**src/rtl/ece369_pipe_pkg.sv**
```systemverilog
// ece369_pipe_pkg: shared state encoding and ID/EX payload layout for the pipeline stage registers
package ece369_pipe_pkg;
  typedef enum logic [1:0] {EMPTY = 2'd0, ONE = 2'd1, TWO = 2'd2} state_t;
  localparam int PC4_W = 32;
  localparam int RD1_W = 32;
  localparam int RD2_W = 32;
  localparam int IMM_W = 32;
  localparam int REG_W = 5;
  localparam int RD_LSB = 0;
  localparam int RT_LSB = 5;
  localparam int IMM_LSB = 10;
  localparam int RD2_LSB = 42;
  localparam int RD1_LSB = 74;
  localparam int PC4_LSB = 106;
  localparam int IDEX_DATA_W = 138;
  localparam int IDEX_CTRL_W = 16;
  // ALUOp is 5 bits wide so the word fits 16 bits with Load_size at 15:14
  localparam int C_REG_WRITE = 0;
  localparam int C_MEM_TO_REG = 1;
  localparam int C_BRANCH = 2;
  localparam int C_MEM_READ = 3;
  localparam int C_MEM_WRITE = 4;
  localparam int C_REG_DST = 5;
  localparam int C_ALU_OP_LSB = 6;
  localparam int C_ALU_OP_W = 5;
  localparam int C_ALU_SRC = 11;
  localparam int C_STORE_SIZE_LSB = 12;
  localparam int C_LOAD_SIZE_LSB = 14;
  function automatic logic [IDEX_DATA_W-1:0] idex_pack(input logic [PC4_W-1:0] pc4,
    input logic [RD1_W-1:0] rd1, input logic [RD2_W-1:0] rd2, input logic [IMM_W-1:0] imm,
    input logic [REG_W-1:0] rt, input logic [REG_W-1:0] rd);
    return {pc4, rd1, rd2, imm, rt, rd};
  endfunction
endpackage

```
**src/rtl/pipe_stage_reg_if.sv**
```systemverilog
// pipe_stage_reg_if: upstream/downstream handshake, flush and stall counter of one stage
interface pipe_stage_reg_if #(parameter int DATA_W = 138, parameter int CTRL_W = 16, parameter int CNT_W = 16);
  logic flush;
  logic in_valid;
  logic in_ready;
  logic [DATA_W-1:0] in_data;
  logic [CTRL_W-1:0] in_ctrl;
  logic out_valid;
  logic out_ready;
  logic [DATA_W-1:0] out_data;
  logic [CTRL_W-1:0] out_ctrl;
  logic [CNT_W-1:0] stall_cnt;
  modport master(output flush, in_valid, in_data, in_ctrl, out_ready,
                 input in_ready, out_valid, out_data, out_ctrl, stall_cnt);
  modport slave(input flush, in_valid, in_data, in_ctrl, out_ready,
                output in_ready, out_valid, out_data, out_ctrl, stall_cnt);
endinterface

```
**src/rtl/pipe_slot.sv**
```systemverilog
// pipe_slot: one data+ctrl entry register; clr_ctrl zeroes ctrl and leaves data untouched
module pipe_slot #(parameter int DATA_W = 138, parameter int CTRL_W = 16) (
  input  logic              clk,
  input  logic              rst_n,
  input  logic              load,
  input  logic              clr_ctrl,
  input  logic [DATA_W-1:0] d,
  input  logic [CTRL_W-1:0] c,
  output logic [DATA_W-1:0] data,
  output logic [CTRL_W-1:0] ctrl
);
  always_ff @(posedge clk or negedge rst_n)
    if (!rst_n) begin
      data <= '0;
      ctrl <= '0;
    end else begin
      data <= load ? d : data;
      ctrl <= clr_ctrl ? '0 : load ? c : ctrl;
    end
endmodule

```
**src/rtl/pipe_stage_reg.sv**
```systemverilog
// pipe_stage_reg: elastic two-entry skid stage register with flush and saturating stall counter
module pipe_stage_reg
  import ece369_pipe_pkg::*;
#(
  parameter int DATA_W = IDEX_DATA_W,
  parameter int CTRL_W = IDEX_CTRL_W,
  parameter int CNT_W = 16
) (
  input logic Clk,
  input logic Rst_n,
  pipe_stage_reg_if.slave bus
);
  state_t state, nxt;
  logic in_ready, out_valid, in_fire, out_fire, load_main, load_skid;
  logic [DATA_W-1:0] main_data, skid_data;
  logic [CTRL_W-1:0] main_ctrl, skid_ctrl;
  logic [CNT_W-1:0] cnt;
  assign in_ready = state != TWO;
  assign out_valid = state != EMPTY;
  assign in_fire = bus.in_valid & in_ready;
  assign out_fire = out_valid & bus.out_ready;
  assign bus.in_ready = in_ready;
  assign bus.out_valid = out_valid;
  assign bus.out_data = main_data;
  assign bus.out_ctrl = out_valid ? main_ctrl : '0;
  assign bus.stall_cnt = cnt;
  always_ff @(posedge Clk or negedge Rst_n)
    if (!Rst_n) state <= EMPTY;
    else state <= nxt;
  always_comb begin
    nxt = state;
    load_main = 1'b0;
    load_skid = 1'b0;
    if (bus.flush) nxt = EMPTY;
    else
      case (state)
        EMPTY: begin
          nxt = in_fire ? ONE : EMPTY;
          load_main = in_fire;
        end
        ONE: begin
          nxt = (in_fire & !out_fire) ? TWO : (!in_fire & out_fire) ? EMPTY : ONE;
          load_main = in_fire & out_fire;
          load_skid = in_fire & !out_fire;
        end
        TWO: begin
          nxt = out_fire ? ONE : TWO;
          load_main = out_fire;
        end
        default: nxt = EMPTY;
      endcase
  end
  // in TWO the main register refills from skid, otherwise straight from upstream
  pipe_slot #(.DATA_W(DATA_W), .CTRL_W(CTRL_W)) u_main (
    .clk(Clk), .rst_n(Rst_n), .load(load_main), .clr_ctrl(bus.flush),
    .d(state == TWO ? skid_data : bus.in_data), .c(state == TWO ? skid_ctrl : bus.in_ctrl),
    .data(main_data), .ctrl(main_ctrl)
  );
  pipe_slot #(.DATA_W(DATA_W), .CTRL_W(CTRL_W)) u_skid (
    .clk(Clk), .rst_n(Rst_n), .load(load_skid), .clr_ctrl(bus.flush),
    .d(bus.in_data), .c(bus.in_ctrl), .data(skid_data), .ctrl(skid_ctrl)
  );
  always_ff @(posedge Clk or negedge Rst_n)
    if (!Rst_n) cnt <= '0;
    else if (out_valid & !bus.out_ready & (cnt != '1)) cnt <= cnt + 1'b1;
endmodule

```
**src/flat_wrapper.sv**
```systemverilog
// flat-port wrapper written by rule: the top's interface ports become plain ports
module pipe_stage_reg_flat import ece369_pipe_pkg::*;
#(
  parameter int DATA_W = IDEX_DATA_W,
  parameter int CTRL_W = IDEX_CTRL_W,
  parameter int CNT_W = 16
)
  (Clk, Rst_n, bus_flush, bus_in_valid, bus_in_data, bus_in_ctrl, bus_out_ready, bus_in_ready, bus_out_valid, bus_out_data, bus_out_ctrl, bus_stall_cnt);
  pipe_stage_reg_if #(.DATA_W(DATA_W), .CTRL_W(CTRL_W), .CNT_W(CNT_W)) bus_i ();
  input logic Clk;
  input logic Rst_n;
  input wire logic [$bits(bus_i.flush)-1:0] bus_flush;
  input wire logic [$bits(bus_i.in_valid)-1:0] bus_in_valid;
  input wire logic [$bits(bus_i.in_data)-1:0] bus_in_data;
  input wire logic [$bits(bus_i.in_ctrl)-1:0] bus_in_ctrl;
  input wire logic [$bits(bus_i.out_ready)-1:0] bus_out_ready;
  output wire logic [$bits(bus_i.in_ready)-1:0] bus_in_ready;
  output wire logic [$bits(bus_i.out_valid)-1:0] bus_out_valid;
  output wire logic [$bits(bus_i.out_data)-1:0] bus_out_data;
  output wire logic [$bits(bus_i.out_ctrl)-1:0] bus_out_ctrl;
  output wire logic [$bits(bus_i.stall_cnt)-1:0] bus_stall_cnt;
  assign bus_i.flush = bus_flush;
  assign bus_i.in_valid = bus_in_valid;
  assign bus_i.in_data = bus_in_data;
  assign bus_i.in_ctrl = bus_in_ctrl;
  assign bus_i.out_ready = bus_out_ready;
  assign bus_in_ready = bus_i.in_ready;
  assign bus_out_valid = bus_i.out_valid;
  assign bus_out_data = bus_i.out_data;
  assign bus_out_ctrl = bus_i.out_ctrl;
  assign bus_stall_cnt = bus_i.stall_cnt;
  pipe_stage_reg #(.DATA_W(DATA_W), .CTRL_W(CTRL_W), .CNT_W(CNT_W)) u_core (.Clk(Clk), .Rst_n(Rst_n), .bus(bus_i));
endmodule
```
**config.mk**
```make
export PLATFORM = asap7
export DESIGN_NAME = pipe_stage_reg_flat
export DESIGN_NICKNAME = d
export VERILOG_FILES = /design/src/rtl/ece369_pipe_pkg.sv /design/src/rtl/pipe_stage_reg_if.sv /design/src/rtl/pipe_slot.sv /design/src/rtl/pipe_stage_reg.sv /design/src/flat_wrapper.sv
export SDC_FILE = /design/constraint.sdc
export NUM_CORES = 1
export LEC_CHECK = 0
export BUFFER_PORTS_ARGS = -buffer_cell BUFx2_ASAP7_75t_R
export CAP_MARGIN = 30
export CELL_PAD_IN_SITES_DETAIL_PLACEMENT = 0
export CELL_PAD_IN_SITES_GLOBAL_PLACEMENT = 1
export CORE_ASPECT_RATIO = 1.75
export CORE_MARGIN = 0.5
export CORE_UTILIZATION = 45
export CORNER = TC
export CTS_CLUSTER_DIAMETER = 25
export DETAILED_ROUTE_END_ITERATION = 16
export HOLD_SLACK_MARGIN = 12.0
export PLACE_DENSITY_LB_ADDON = 0.1
export SYNTH_ARGS = -nofsm -noshare
export SYNTH_HDL_FRONTEND = slang
export SYNTH_HIERARCHICAL = 1
export SYNTH_MINIMUM_KEEP_SIZE = 0
export SYNTH_SLANG_ARGS = --single-unit
```
**constraint.sdc**
```tcl
# times in ps, capacitances in fF
create_clock -name Clk -period 340 [get_ports Clk]
set_input_delay 34 -clock Clk [delete_from_list [all_inputs] [get_ports Clk]]
set_output_delay 34 -clock Clk [all_outputs]
set_load 1 [all_outputs]
```
==> metrics.md, run 1 <==
| Metric | Value |
|---|---|
| Status | complete, no violations |
| Worst Path Required | 409 ps |
| H-tree levels | 1 |
| I/O pins | 331 |
| Critical Path Source Type | flop |
| Clock latency on the worst-skew pair | 88 ps |
| Sequential cell area fraction in the yosys report | 0.5051 |
| GR peak layer | M2 |
| Largest net degree at the start of global routing | 107 |
| M4 track demand over resource | 0.02387 |
| Number of port buffers | 330 |
| Synth unique cells | 30 |
| Hold crit path type | in -> reg |
| Final Hold Viols | 0 |
| Horiz. Die Dim | 18.63 um |
| Max Slew Vio Count | 0 |
| Main synth FF type | DFFASRHQNx1 |
| Clk slew on worst S/H paths | 19 ps |
| Worst slew margin | 0.3729 |
| Clock Path Buffers | 3 |
| Most frequent cell after synthesis | AO21x1 |
| Worst IR Drop VDD | 4.316 mV |
| GRT M2 Usage | 0.2821 |
| Internal power | 2.413 mW |
| Sequential power share | 0.436 |
| # clock sinks | 326 |
| TritonCTS clock tree | done |
| CTS root buf | BUFx8 |
| Unrepaired setup endpoints after global routing | yes |
| Max-Cap Viols | 0 |
| Register bit total from synthesis | 326 |
| Reg2reg start | u_core/state[1] |
| Area contributors post-synth | DFFASRHQNx1 (51%), AO21x1 (14%), NOR2x1 (10%), INVx1 (5.9%), AND3x1 (5.7%) |
| Asr flop ratio synth | 1.000 |
| Worst hold start | bus_in_data[87] |
| Synth warn | 35 |
| Hold EP | u_core/u_skid/data[87] |
| WHS Path Cells | 5 |
| Final period util | 0.9793 |
| Die area | 593.1 sq um |
| Total CTS buffers | 18 |
| DP HPWL | 3571 um |
| Mapped Cells | 1824 |
| Vias in the first global route | 18.70k |
| Total power | 3.540 mW |
| Fillers | 3078 |
| Sw power | 1.127 mW |
| Crit-path max FO | 27 |
| # DRC | 0 |
| Worst-case reg-to-reg path depth | 9 |
| DIE HEIGHT | 31.84 um |
| Area grow syn2layout | 34.15% |
| Core Region | 540.2 sq um |
| Sw Share | 0.3183 |
| GRT M3 Usage | 0.2453 |
| Arrival time worst endpoint | 402 ps |
| Routed length per instance | 1.820 um |
| Post-synth top cells | AO21x1 (395), INVx1 (331), DFFASRHQNx1 (326) |
| Antenna Cells | 0 |
| Final setup fails | 0 |
| Routed wire length | 5770 um |
| GPL Wtd Cong | 0.5476 |
| Cell Rows | 114 |
| Worst setup path category | reg -> reg |
| Post-synth top area cell | DFFASRHQNx1 |
| Fmax | 3003 MHz |
| CP Capture Type | flop |
| Flop2flop setup slack | 7 ps |
| Post-layout util | 0.6076 |
| Combinational share of power | 0.339 |
| GRT overflow | 0 |
| Worst slew pin tran | 200.7 ps |
| Syn Area/Cell | 0.1341 sq um |
| Synth Cell Area | 244.7 sq um |
| Fin Setup TNS | 0 ps |
| Clock group share of total power | 0.225 |
| Vias per std cell | 6.254 |
| Hold Slack | 16.32 ps |
| Worst r2r dst | u_core/u_main/data[29] |
| Initial Util | 0.4529 |
| Yosys top cell area share | 0.5051 |
| Fin nets | 3093 |
| Final ANT Viol Nets | 0 |
| DRT Pass-1 Iters | 4 |
| Share of cells above drive strength 1 | 0.3493 |
| Detailed Route Iter0 Violations | 474 |
| Pleak | 226.6 nW |
| Worst Clk Skew | 8.761 ps |
| PwrDens | 10790 nW/um^2 |
| Via Count | 19.83k |
| Overall Global Routing Usage | 0.1160 |
| First-pass GRT wire length | 9150 um |
| Minimum clock period | 332.9 ps |
cells by family (layout without fill, tap and decap cells):
family	count (synthesis)	after routing	synth area share
flops	326	326	0.5051
other cells	3	326	0.0005364
compound gates	476	476	0.1778
xor+xnor	8	8	0.005364
buf+inv	458	1254	0.1118
simple gates	553	553	0.1993
registers in the layout, indices dropped and copies added (netlist names):
signal / count
u_core/bus.stall_cnt: 16
u_core/u_main/ctrl: 16
u_core/state: 2
u_core/u_main/data: 138
u_core/u_skid/data: 138
u_core/u_skid/ctrl: 16
timing repair:
item	4_1_cts	5_1_grt
pin swaps	0	1
gates cloned	1	2
endpoints found under the setup margin	1	101
hold buffers	513	6
setup buffers	2	0
endpoints found under the hold margin	394	6
worst max-delay path by stage:
stage	start	end	slack [ps]	cells after the start
2_1_floorplan	u_core/state[1]	u_core/u_main/ctrl[10]	39	9
3_3_place_gp	u_core/state[1]	u_core/u_main/data[60]	25	8
3_5_place_dp	u_core/state[1]	u_core/u_main/data[62]	18	8
4_1_cts	u_core/state[1]	bus_in_ready	0.9	5
5_1_grt	u_core/state[1]	u_core/u_main/data[73]	-4	9
6_report	u_core/state[1]	u_core/u_main/data[29]	7	9
area by class of cell:
type | count | area, sq um | area share
timing repair buffer | 893 | 68.51 | 0.2088
inverter | 331 | 14.58 | 0.04442
timing repair inverter | 1 | 0.08748 | 0.0002665
multi-input combinational | 1037 | 93.71 | 0.2855
tie | 326 | 14.26 | 0.04345
clock inverter | 1 | 0.07290 | 0.0002221
sequential | 326 | 123.6 | 0.3765
tap | 228 | 6.648 | 0.02026
clock buffer | 28 | 6.751 | 0.02057
routing by layer:
metal	wire length, um	share of wire
M6	0	0
M4	513	0.089
M3	2919	0.51
M5	106	0.018
M2	2230	0.39
M7	0	0
placed cells by master, fill, tap and decap left out, types with 35 or more instances in the layout:
cell / netlist / final
INVx1: 331 / 329
AOI21x1: 35 / 35
NAND2x1: 37 / 37
AO21x1: 395 / 395
BUFx2: 59 / 852
DFFASRHQNx1: 326 / 326
AND3x1: 159 / 159
TIEHIx1: 3 / 326
AO21x2: 39 / 39
NOR2x1: 284 / 283
stage by stage:
step | setup WS, ps | instances | instance area [sq um]
after global placement | 24.79 | 2618 | 282.1
after detailed placement | 17.78 | 2618 | 282.1
after global routing | -4.014 | 3171 | 328.2
after floorplan | 39.03 | 2147 | 258.8
final | 7.052 | 3171 | 328.2
after CTS | 0.9166 | 3163 | 326.9
worst max-delay path, stage by stage, from the launching register on:
cell and delay [ps]:
DFFASRHQNx1 71, BUFx3 29, AND2x2 27, AO21x1 30, AOI22x1 22, NOR2x2 20
BUFx6f 28, BUFx6f 28, NOR2x1 17, AO21x2 19
power groups by stage:
stage / clock (mW) / combinational (mW) / sequential, mW
floorplan: 0 / 0.732 / 1.53
global route: 0.838 / 1.27 / 1.56
global placement: 0 / 0.954 / 1.56
finish: 0.797 / 1.20 / 1.54
CTS: 0.806 / 1.19 / 1.54
detailed placement: 0 / 0.964 / 1.56
Power figures use the tool's default switching activity.
==> run 2, diff against run 1 <==
--- a/config.mk
+++ b/config.mk
@@ -11,7 +11,7 @@
 export CELL_PAD_IN_SITES_GLOBAL_PLACEMENT = 1
 export CORE_ASPECT_RATIO = 1.75
 export CORE_MARGIN = 0.5
-export CORE_UTILIZATION = 45
+export CORE_UTILIZATION = 46
 export CORNER = TC
 export CTS_CLUSTER_DIAMETER = 25
 export DETAILED_ROUTE_END_ITERATION = 16
@@ -19,6 +19,4 @@
 export PLACE_DENSITY_LB_ADDON = 0.1
 export SYNTH_ARGS = -nofsm -noshare
 export SYNTH_HDL_FRONTEND = slang
-export SYNTH_HIERARCHICAL = 1
-export SYNTH_MINIMUM_KEEP_SIZE = 0
 export SYNTH_SLANG_ARGS = --single-unit
==> metrics.md, run 2 <==
| Metric | Value |
|---|---|
| Status | complete, no violations (unchanged) |
| GRT overflow | 0 (unchanged) |
| Hold Slack | 10.99 ps (was 16.32 ps) |
| Final period util | 0.9932 (was 0.9793) |
| Area grow syn2layout | 35.70% (was 34.15%) |
| Synth warn | 1 (was 35) |
| Cell Rows | 113 (was 114) |
| Clock Path Buffers | 3 (unchanged) |
| Crit-path max FO | 26 (was 27) |
| Max Slew Vio Count | 0 (unchanged) |
| I/O pins | 331 (unchanged) |
| Regs by FF count | u_core.u_main.data: 138 flops, u_core.u_skid.data: 138 flops (was u_core/u_main/data: 138 flops, u_core/u_skid/data: 138 flops) |
| Mapped Cells | 1763 (was 1824) |
| Routed length per instance | 1.980 um (was 1.820 um) |
| Worst IR Drop VDD | 5.946 mV (was 4.316 mV) |
| Final Hold Viols | 0 (unchanged) |
| Worst Clk Skew | 9.273 ps (was 8.761 ps) |
| Fillers | 3062 (was 3078) |
| GR peak layer | M2 (unchanged) |
| Final ANT Viol Nets | 0 (unchanged) |
| Die area | 584.9 sq um (was 593.1 sq um) |
| Fin Setup TNS | 0 ps (unchanged) |
| Post-synth top area cell | DFFASRHQNx1 (unchanged) |
| Most frequent CP cell | BUFx3 (was BUFx6f) |
| Final setup fails | 0 (unchanged) |
| First-pass GRT wire length | 9754 um (was 9150 um) |
| Core Region | 532.2 sq um (was 540.2 sq um) |
| Largest net degree at the start of global routing | 111 (was 107) |
| Vias in the first global route | 19.47k (was 18.70k) |
| Main synth FF type | DFFASRHQNx1 (unchanged) |
| Clock latency on the worst-skew pair | 89 ps (was 88 ps) |
| Commonest non-fill, non-tap cell in the layout | BUFx2 (unchanged) |
| PwrDens | 10300 nW/um^2 (was 10790 nW/um^2) |
| Sequential cell area fraction in the yosys report | 0.5014 (was 0.5051) |
| Final Cell Area | 334.5 sq um (was 328.2 sq um) |
| Minimum clock period | 337.7 ps (was 332.9 ps) |
| Worst slew margin | 0.3899 (was 0.3729) |
| Clk slew on worst S/H paths | 25 ps (was 19 ps) |
| Syn Area/Cell | 0.1398 sq um (was 0.1341 sq um) |
| Max-Cap Viols | 0 (unchanged) |
| Total CTS buffers | 18 (unchanged) |
| Pleak | 245.5 nW (was 226.6 nW) |
| Total power | 3.446 mW (was 3.540 mW) |
| XOR/XNOR Fraction of Synth Area | 0.005915 (was 0.005364) |
| GRT M2 Usage | 0.3016 (was 0.2821) |
| CP Capture Type | flop (unchanged) |
| DP HPWL | 3698 um (was 3571 um) |
| Yosys top cell area share | 0.5014 (was 0.5051) |
| Worst slew pin tran | 195.2 ps (was 200.7 ps) |
| Overall Global Routing Usage | 0.1258 (was 0.1160) |
| CTS root buf | BUFx8 (unchanged) |
| Commonest cells after routing, fill and taps aside | BUFx2 (864), DFFASRHQNx1 (326), TIEHIx1 (326), INVx1 (315), OA21x2 (279) (was BUFx2 (852), AO21x1 (395), INVx1 (329), DFFASRHQNx1 (326), TIEHIx1 (326)) |
| Register area | 123.6 sq um (unchanged) |
| # DRC | 0 (unchanged) |
| Area contributors post-synth | DFFASRHQNx1 (50%), OA21x2 (12%), AOI21x1 (7.3%), INVx1 (5.6%), AND3x1 (5.5%) (was DFFASRHQNx1 (51%), AO21x1 (14%), NOR2x1 (10%), INVx1 (5.9%), AND3x1 (5.7%)) |
| M4 track demand over resource | 0.02899 (was 0.02387) |
| Worst Path Required | 406 ps (was 409 ps) |
| Multi-input gate area | 97.90 sq um (was 93.71 sq um) |
| Critical Path Source Type | flop (unchanged) |
| Adder-cell share of the synthesized area | 0 (unchanged) |
| Post-place instance area | 285.9 sq um (was 282.1 sq um) |
| Simple-gate share of the synthesized area | 0.1273 (was 0.1993) |
| Register bit total from synthesis | 326 (unchanged) |
| # clock sinks | 326 (unchanged) |
| DIE HEIGHT | 31.62 um (was 31.84 um) |
| Critical path cell sequence | BUFx3 > BUFx3 > NAND2x2 > OR4x2 > BUFx6f > BUFx10 > NAND2x1 > OA21x2 > BUFx2 (was BUFx3 > AND2x2 > AO21x1 > AOI22x1 > NOR2x2 > BUFx6f > BUFx6f > NOR2x1 > AO21x2) |
| H-tree levels | 1 (unchanged) |
| Arrival time worst endpoint | 404 ps (was 402 ps) |
| TritonCTS clock tree | done (unchanged) |
| Flop2flop setup slack | 2 ps (was 7 ps) |
| Synth Cell Area | 246.5 sq um (was 244.7 sq um) |
| Fmax | 2961 MHz (was 3003 MHz) |
| DRT Pass-1 Iters | 4 (unchanged) |
| Detailed Route Iter0 Violations | 412 (was 474) |
| Compound-Gate Fraction of Synth Area | 0.2622 (was 0.1778) |
| Most frequent cell after synthesis | DFFASRHQNx1 (was AO21x1) |
| Hold crit path type | in -> reg (unchanged) |
| Antenna Cells | 0 (unchanged) |
| Asr flop ratio synth | 1.000 (unchanged) |
| Horiz. Die Dim | 18.50 um (was 18.63 um) |
| Crit-path slowest cell | DFFASRHQNx1 (unchanged) |
| GRT M3 Usage | 0.2667 (was 0.2453) |
| Main combinational cell family by area after synthesis | compound AO/OA/AOI/OAI gates (was simple AND/OR/NAND/NOR gates) |
| Initial Util | 0.4632 (was 0.4529) |
| Post-synth top cells | DFFASRHQNx1 (326), INVx1 (316), OA21x2 (279) (was AO21x1 (395), INVx1 (331), DFFASRHQNx1 (326)) |
| Fin nets | 3040 (was 3093) |
| Routed wire length | 6176 um (was 5770 um) |
| Worst setup path category | reg -> reg (unchanged) |
| Vias per std cell | 6.489 (was 6.254) |
| Number of port buffers | 330 (unchanged) |
| Share of cells above drive strength 1 | 0.4355 (was 0.3493) |
| Synth unique cells | 29 (was 30) |
| Slowest stage delay, CP | 61 ps (was 71 ps) |
| GPL Wtd Cong | 0.5492 (was 0.5476) |
| Via Count | 20.24k (was 19.83k) |
[run 2: cell count changes in the layout (fill, tap and decap cells not counted), moves of 6 or more]
cell	previous run	this run
OAI22x1	1	16
NAND2x2	0	9
AO21x1	395	140
NOR2x1	283	28
OR2x2	32	2
BUFx2	852	864
AO22x1	0	17
AOI21x1	35	155
NAND2x1	37	135
BUFx3	17	23
INVx1	329	315
AO21x2	39	0
OA21x2	3	279
AND2x2	19	4
[run 2: cells by family after synthesis]
| group | count (synthesis) |
|---|---|
| other cells | 1 |
| simple gates | 354 |
| compound gates | 617 |
| buf+inv | 456 |
| xor+xnor | 9 |
| flops | 326 |
[run 2: final cells by class]
| type | instances | share of cell area |
|---|---|---|
| Inverter | 316 | 0.04145 |
| Multi-Input combinational cell | 980 | 0.2927 |
| Sequential cell | 326 | 0.3695 |
| Clock inverter | 4 | 0.001744 |
| Tap cell | 226 | 0.01970 |
| Timing Repair Buffer | 913 | 0.2115 |
| Clock buffer | 28 | 0.02079 |
| Tie cell | 326 | 0.04263 |
[run 2: timing repair]
item | 4_1_cts | 5_1_grt
gates cloned | 0 | 2
hold endpoints to repair | 414 | 17
hold buffers | 517 | 17
pin swaps | 0 | 3
endpoints found under the setup margin | 16 | 100
setup buffers | 4 | 3
[run 2: through the flow]
stage / instances / utilization / setup WS, ps
after global routing: 3119 / 0.6286 / -1.047
after floorplan: 2088 / - / 64.18
after CTS: 3097 / 0.6230 / 4.289
final: 3119 / 0.6286 / 2.296
after global placement: 2544 / 0.5372 / 37.78
after detailed placement: 2544 / 0.5372 / 31.33
[run 2: power breakdown]
part           leakage, nW  total, mW  internal (mW)  switching (mW)
logic                  173       1.11          0.635           0.473
registers             60.9       1.50           1.33           0.170
clock network         11.1      0.834          0.430           0.404
total                  245       3.45           2.40            1.05
[run 2: layer usage]
layer	up-vias	wire length [um]
M1	7593	-
M2	11218	2281
M3	1295	3123
M4	133	664
M5	0	107
M6	0	0
M7	-	0
[run 2: path summary, 6_finish.rpt]
check                                 startpoint                       to  cells after the start
setup / recovery                 u_core.state[1]  u_core.u_skid.data[126]                      9
hold / removal                   bus_in_data[36]   u_core.u_main.data[36]                      6
setup reg to reg                 u_core.state[1]  u_core.u_skid.data[126]                      9
hold reg to reg            u_core.u_main.ctrl[9]    u_core.u_main.ctrl[9]                      1
max in group asynchronous                  Rst_n   u_core.u_main.data[84]                      5
min in group asynchronous                  Rst_n   u_core.u_skid.data[58]                      5
[run 2: critical path: cells and delay by family (launching register included)]
family,cells,cell delay (ps)
buffers and inverters,5,132
and+or+nand+nor,3,85
DFF,1,61
AOI/OAI and AO/OA,1,23
==> run 3, diff against run 2 <==
--- a/config.mk
+++ b/config.mk
@@ -7,7 +7,7 @@
 export LEC_CHECK = 0
 export BUFFER_PORTS_ARGS = -buffer_cell BUFx2_ASAP7_75t_R
 export CAP_MARGIN = 30
-export CELL_PAD_IN_SITES_DETAIL_PLACEMENT = 0
+export CELL_PAD_IN_SITES_DETAIL_PLACEMENT = 1
 export CELL_PAD_IN_SITES_GLOBAL_PLACEMENT = 1
 export CORE_ASPECT_RATIO = 1.75
 export CORE_MARGIN = 0.5
==> metrics.md, run 3 (same netlist as run 2, synthesis figures left out) <==
| Metric | Value |
|---|---|
| First-pass GRT wire length | 10640 um (was 9754 um) |
| Final ANT Viol Nets | 0 (unchanged) |
| Core Region | 532.2 sq um (unchanged) |
| Regs by FF count | u_core.u_main.data: 138 flops, u_core.u_skid.data: 138 flops (unchanged) |
| DP HPWL | 3950 um (was 3698 um) |
| Cell Rows | 113 (unchanged) |
| Clock latency on the worst-skew pair | 92 ps (was 89 ps) |
| Worst slew margin | 0.4118 (was 0.3899) |
| Fillers | 4252 (was 3062) |
| Total CTS buffers | 18 (unchanged) |
| Max-Cap Viols | 0 (unchanged) |
| Arrival time worst endpoint | 415 ps (was 404 ps) |
| # DRC | 0 (unchanged) |
| Initial Util | 0.4632 (unchanged) |
| Minimum clock period | 348.5 ps (was 337.7 ps) |
| H-tree levels | 1 (unchanged) |
| Register area | 123.6 sq um (unchanged) |
| Worst IR Drop VDD | 3.976 mV (was 5.946 mV) |
| Fin nets | 3032 (was 3040) |
| Crit-path max FO | 36 (was 26) |
| Final period util | 1.025 (was 0.9932) |
| Worst setup path category | reg -> reg (unchanged) |
| Routed length per instance | 2.232 um (was 1.980 um) |
| Critical Path Source Type | flop (unchanged) |
| I/O pins | 331 (unchanged) |
| Worst setup margin | -8.489 ps (was 2.296 ps) |
| DIE HEIGHT | 31.62 um (unchanged) |
| Antenna Cells | 0 (unchanged) |
| Number of port buffers | 330 (unchanged) |
| GPL Wtd Cong | 0.5492 (unchanged) |
| Failing checks | setup timing |
| Routed wire length | 6945 um (was 6176 um) |
| Flop2flop setup slack | -8 ps (was 2 ps) |
| CTS root buf | BUFx8 (unchanged) |
| Area grow syn2layout | 35.20% (was 35.70%) |
| Clk slew on worst S/H paths | 28 ps (was 25 ps) |
| Via Count | 20.77k (was 20.24k) |
| Multi-input gate area | 97.67 sq um (was 97.90 sq um) |
| Share of cells above drive strength 1 | 0.4326 (was 0.4355) |
| Status | complete, but fails checks (was complete, no violations) |
| Commonest non-fill, non-tap cell in the layout | BUFx2 (unchanged) |
| Hold Slack | 12.55 ps (was 10.99 ps) |
| Pleak | 243.7 nW (was 245.5 nW) |
| # clock sinks | 326 (unchanged) |
| Final Hold Viols | 0 (unchanged) |
| Vias in the first global route | 20.38k (was 19.47k) |
| Fmax | 2870 MHz (was 2961 MHz) |
| Hold crit path type | in -> reg (unchanged) |
| Clock Path Buffers | 3 (unchanged) |
| Worst slew pin tran | 188.2 ps (was 195.2 ps) |
| Final setup fails | 17 (was 0) |
| Detailed Route Iter0 Violations | 323 (was 412) |
| Largest net degree at the start of global routing | 111 (unchanged) |
| Vias per std cell | 6.676 (was 6.489) |
| Horiz. Die Dim | 18.50 um (unchanged) |
| Die area | 584.9 sq um (unchanged) |
| PwrDens | 10450 nW/um^2 (was 10300 nW/um^2) |
| Commonest cells after routing, fill and taps aside | BUFx2 (860), DFFASRHQNx1 (326), TIEHIx1 (326), INVx1 (315), OA21x2 (279) (was BUFx2 (864), DFFASRHQNx1 (326), TIEHIx1 (326), INVx1 (315), OA21x2 (279)) |
| TritonCTS clock tree | done (unchanged) |
| Total power | 3.482 mW (was 3.446 mW) |
| GRT overflow | 0 (unchanged) |
| DRT Pass-1 Iters | 4 (unchanged) |
| Overall Global Routing Usage | 0.1391 (was 0.1258) |
| Unrepaired setup endpoints after global routing | yes |
| Worst Path Required | 407 ps (was 406 ps) |
| CP Capture Type | flop (unchanged) |
| Max Slew Vio Count | 0 (unchanged) |
| Worst Clk Skew | 10.95 ps (was 9.273 ps) |
## run 3: cell count changes in the layout (fill, tap and decap cells not counted), sizes merged
cell and delta:
CKINVDC -1, INV -1, BUF -6
## run 3: metrics by stage
step / setup WS (ps) / TNS, ps / area (sq um) / cells / util
floorplan: 64.18 / 0 / 260.7 / 2088 / -
global placement: 37.78 / 0 / 285.9 / 2544 / 0.5372
detailed placement: 30.87 / 0 / 285.9 / 2544 / 0.5372
CTS: 4.160 / 0 / 331.4 / 3096 / 0.6227
global route: -9.403 / -106.7 / 333.3 / 3111 / 0.6262
finish: -8.489 / -61.15 / 333.3 / 3111 / 0.6262
## run 3: final cells by class
cell class              count  area share
clock buffers              30     0.02170
tie cells                 326     0.04279
multi-input cells         980      0.2931
repair buffers            905      0.2096
well taps                 226     0.01978
inverters                 316     0.04161
clock inverters             2   0.0006563
flip-flops and latches    326      0.3708
## run 3: worst max-delay path, cell delays in order (launching register included)
cell	delay (ps)
DFFASRHQNx1	64
BUFx3	22
BUFx3	24
NAND2x2	15
OR4x2	52
BUFx6f	29
BUFx10	39
NAND2x1	19
OA21x2	23
BUFx2	17
## run 3: worst paths after layout
path                                   startpoint                      to  cells past startpoint
max                               u_core.state[1]  u_core.u_skid.data[84]                      9
min                                bus_in_data[4]   u_core.u_main.data[4]                      6
max reg2reg                       u_core.state[1]  u_core.u_skid.data[84]                      9
min reg2reg                u_core.u_main.ctrl[15]  u_core.u_main.ctrl[15]                      1
max in group asynchronous                   Rst_n  u_core.u_skid.data[82]                      5
min in group asynchronous                   Rst_n  u_core.u_skid.data[58]                      5
## run 3: where the power goes
group	internal (mW)	total [mW]	switching, mW
Clock	0.442	0.843	0.401
Sequential	1.33	1.51	0.173
Combinational	0.641	1.13	0.491
Total	2.42	3.48	1.06
## run 3: layer usage
metal	track usage	routed length [um]	vias to the layer above	part of all wire
M2	0.3125	2388	11732	0.34
M3	0.3127	3708	1323	0.53
M6	0	0	0	0
M1	-	-	7576	-
M7	0	0	-	0
M5	0.01789	120	0	0.017
M4	0.03114	728	137	0.10
## run 3: timing repair
item                                   in CTS  in global routing
hold buffers                              517                 12
cloned                                      0                  2
setup endpoints to repair                  16                 94
setup buffers                               3                  1
pin swaps                                   0                  1
endpoints found under the hold margin     383                 10
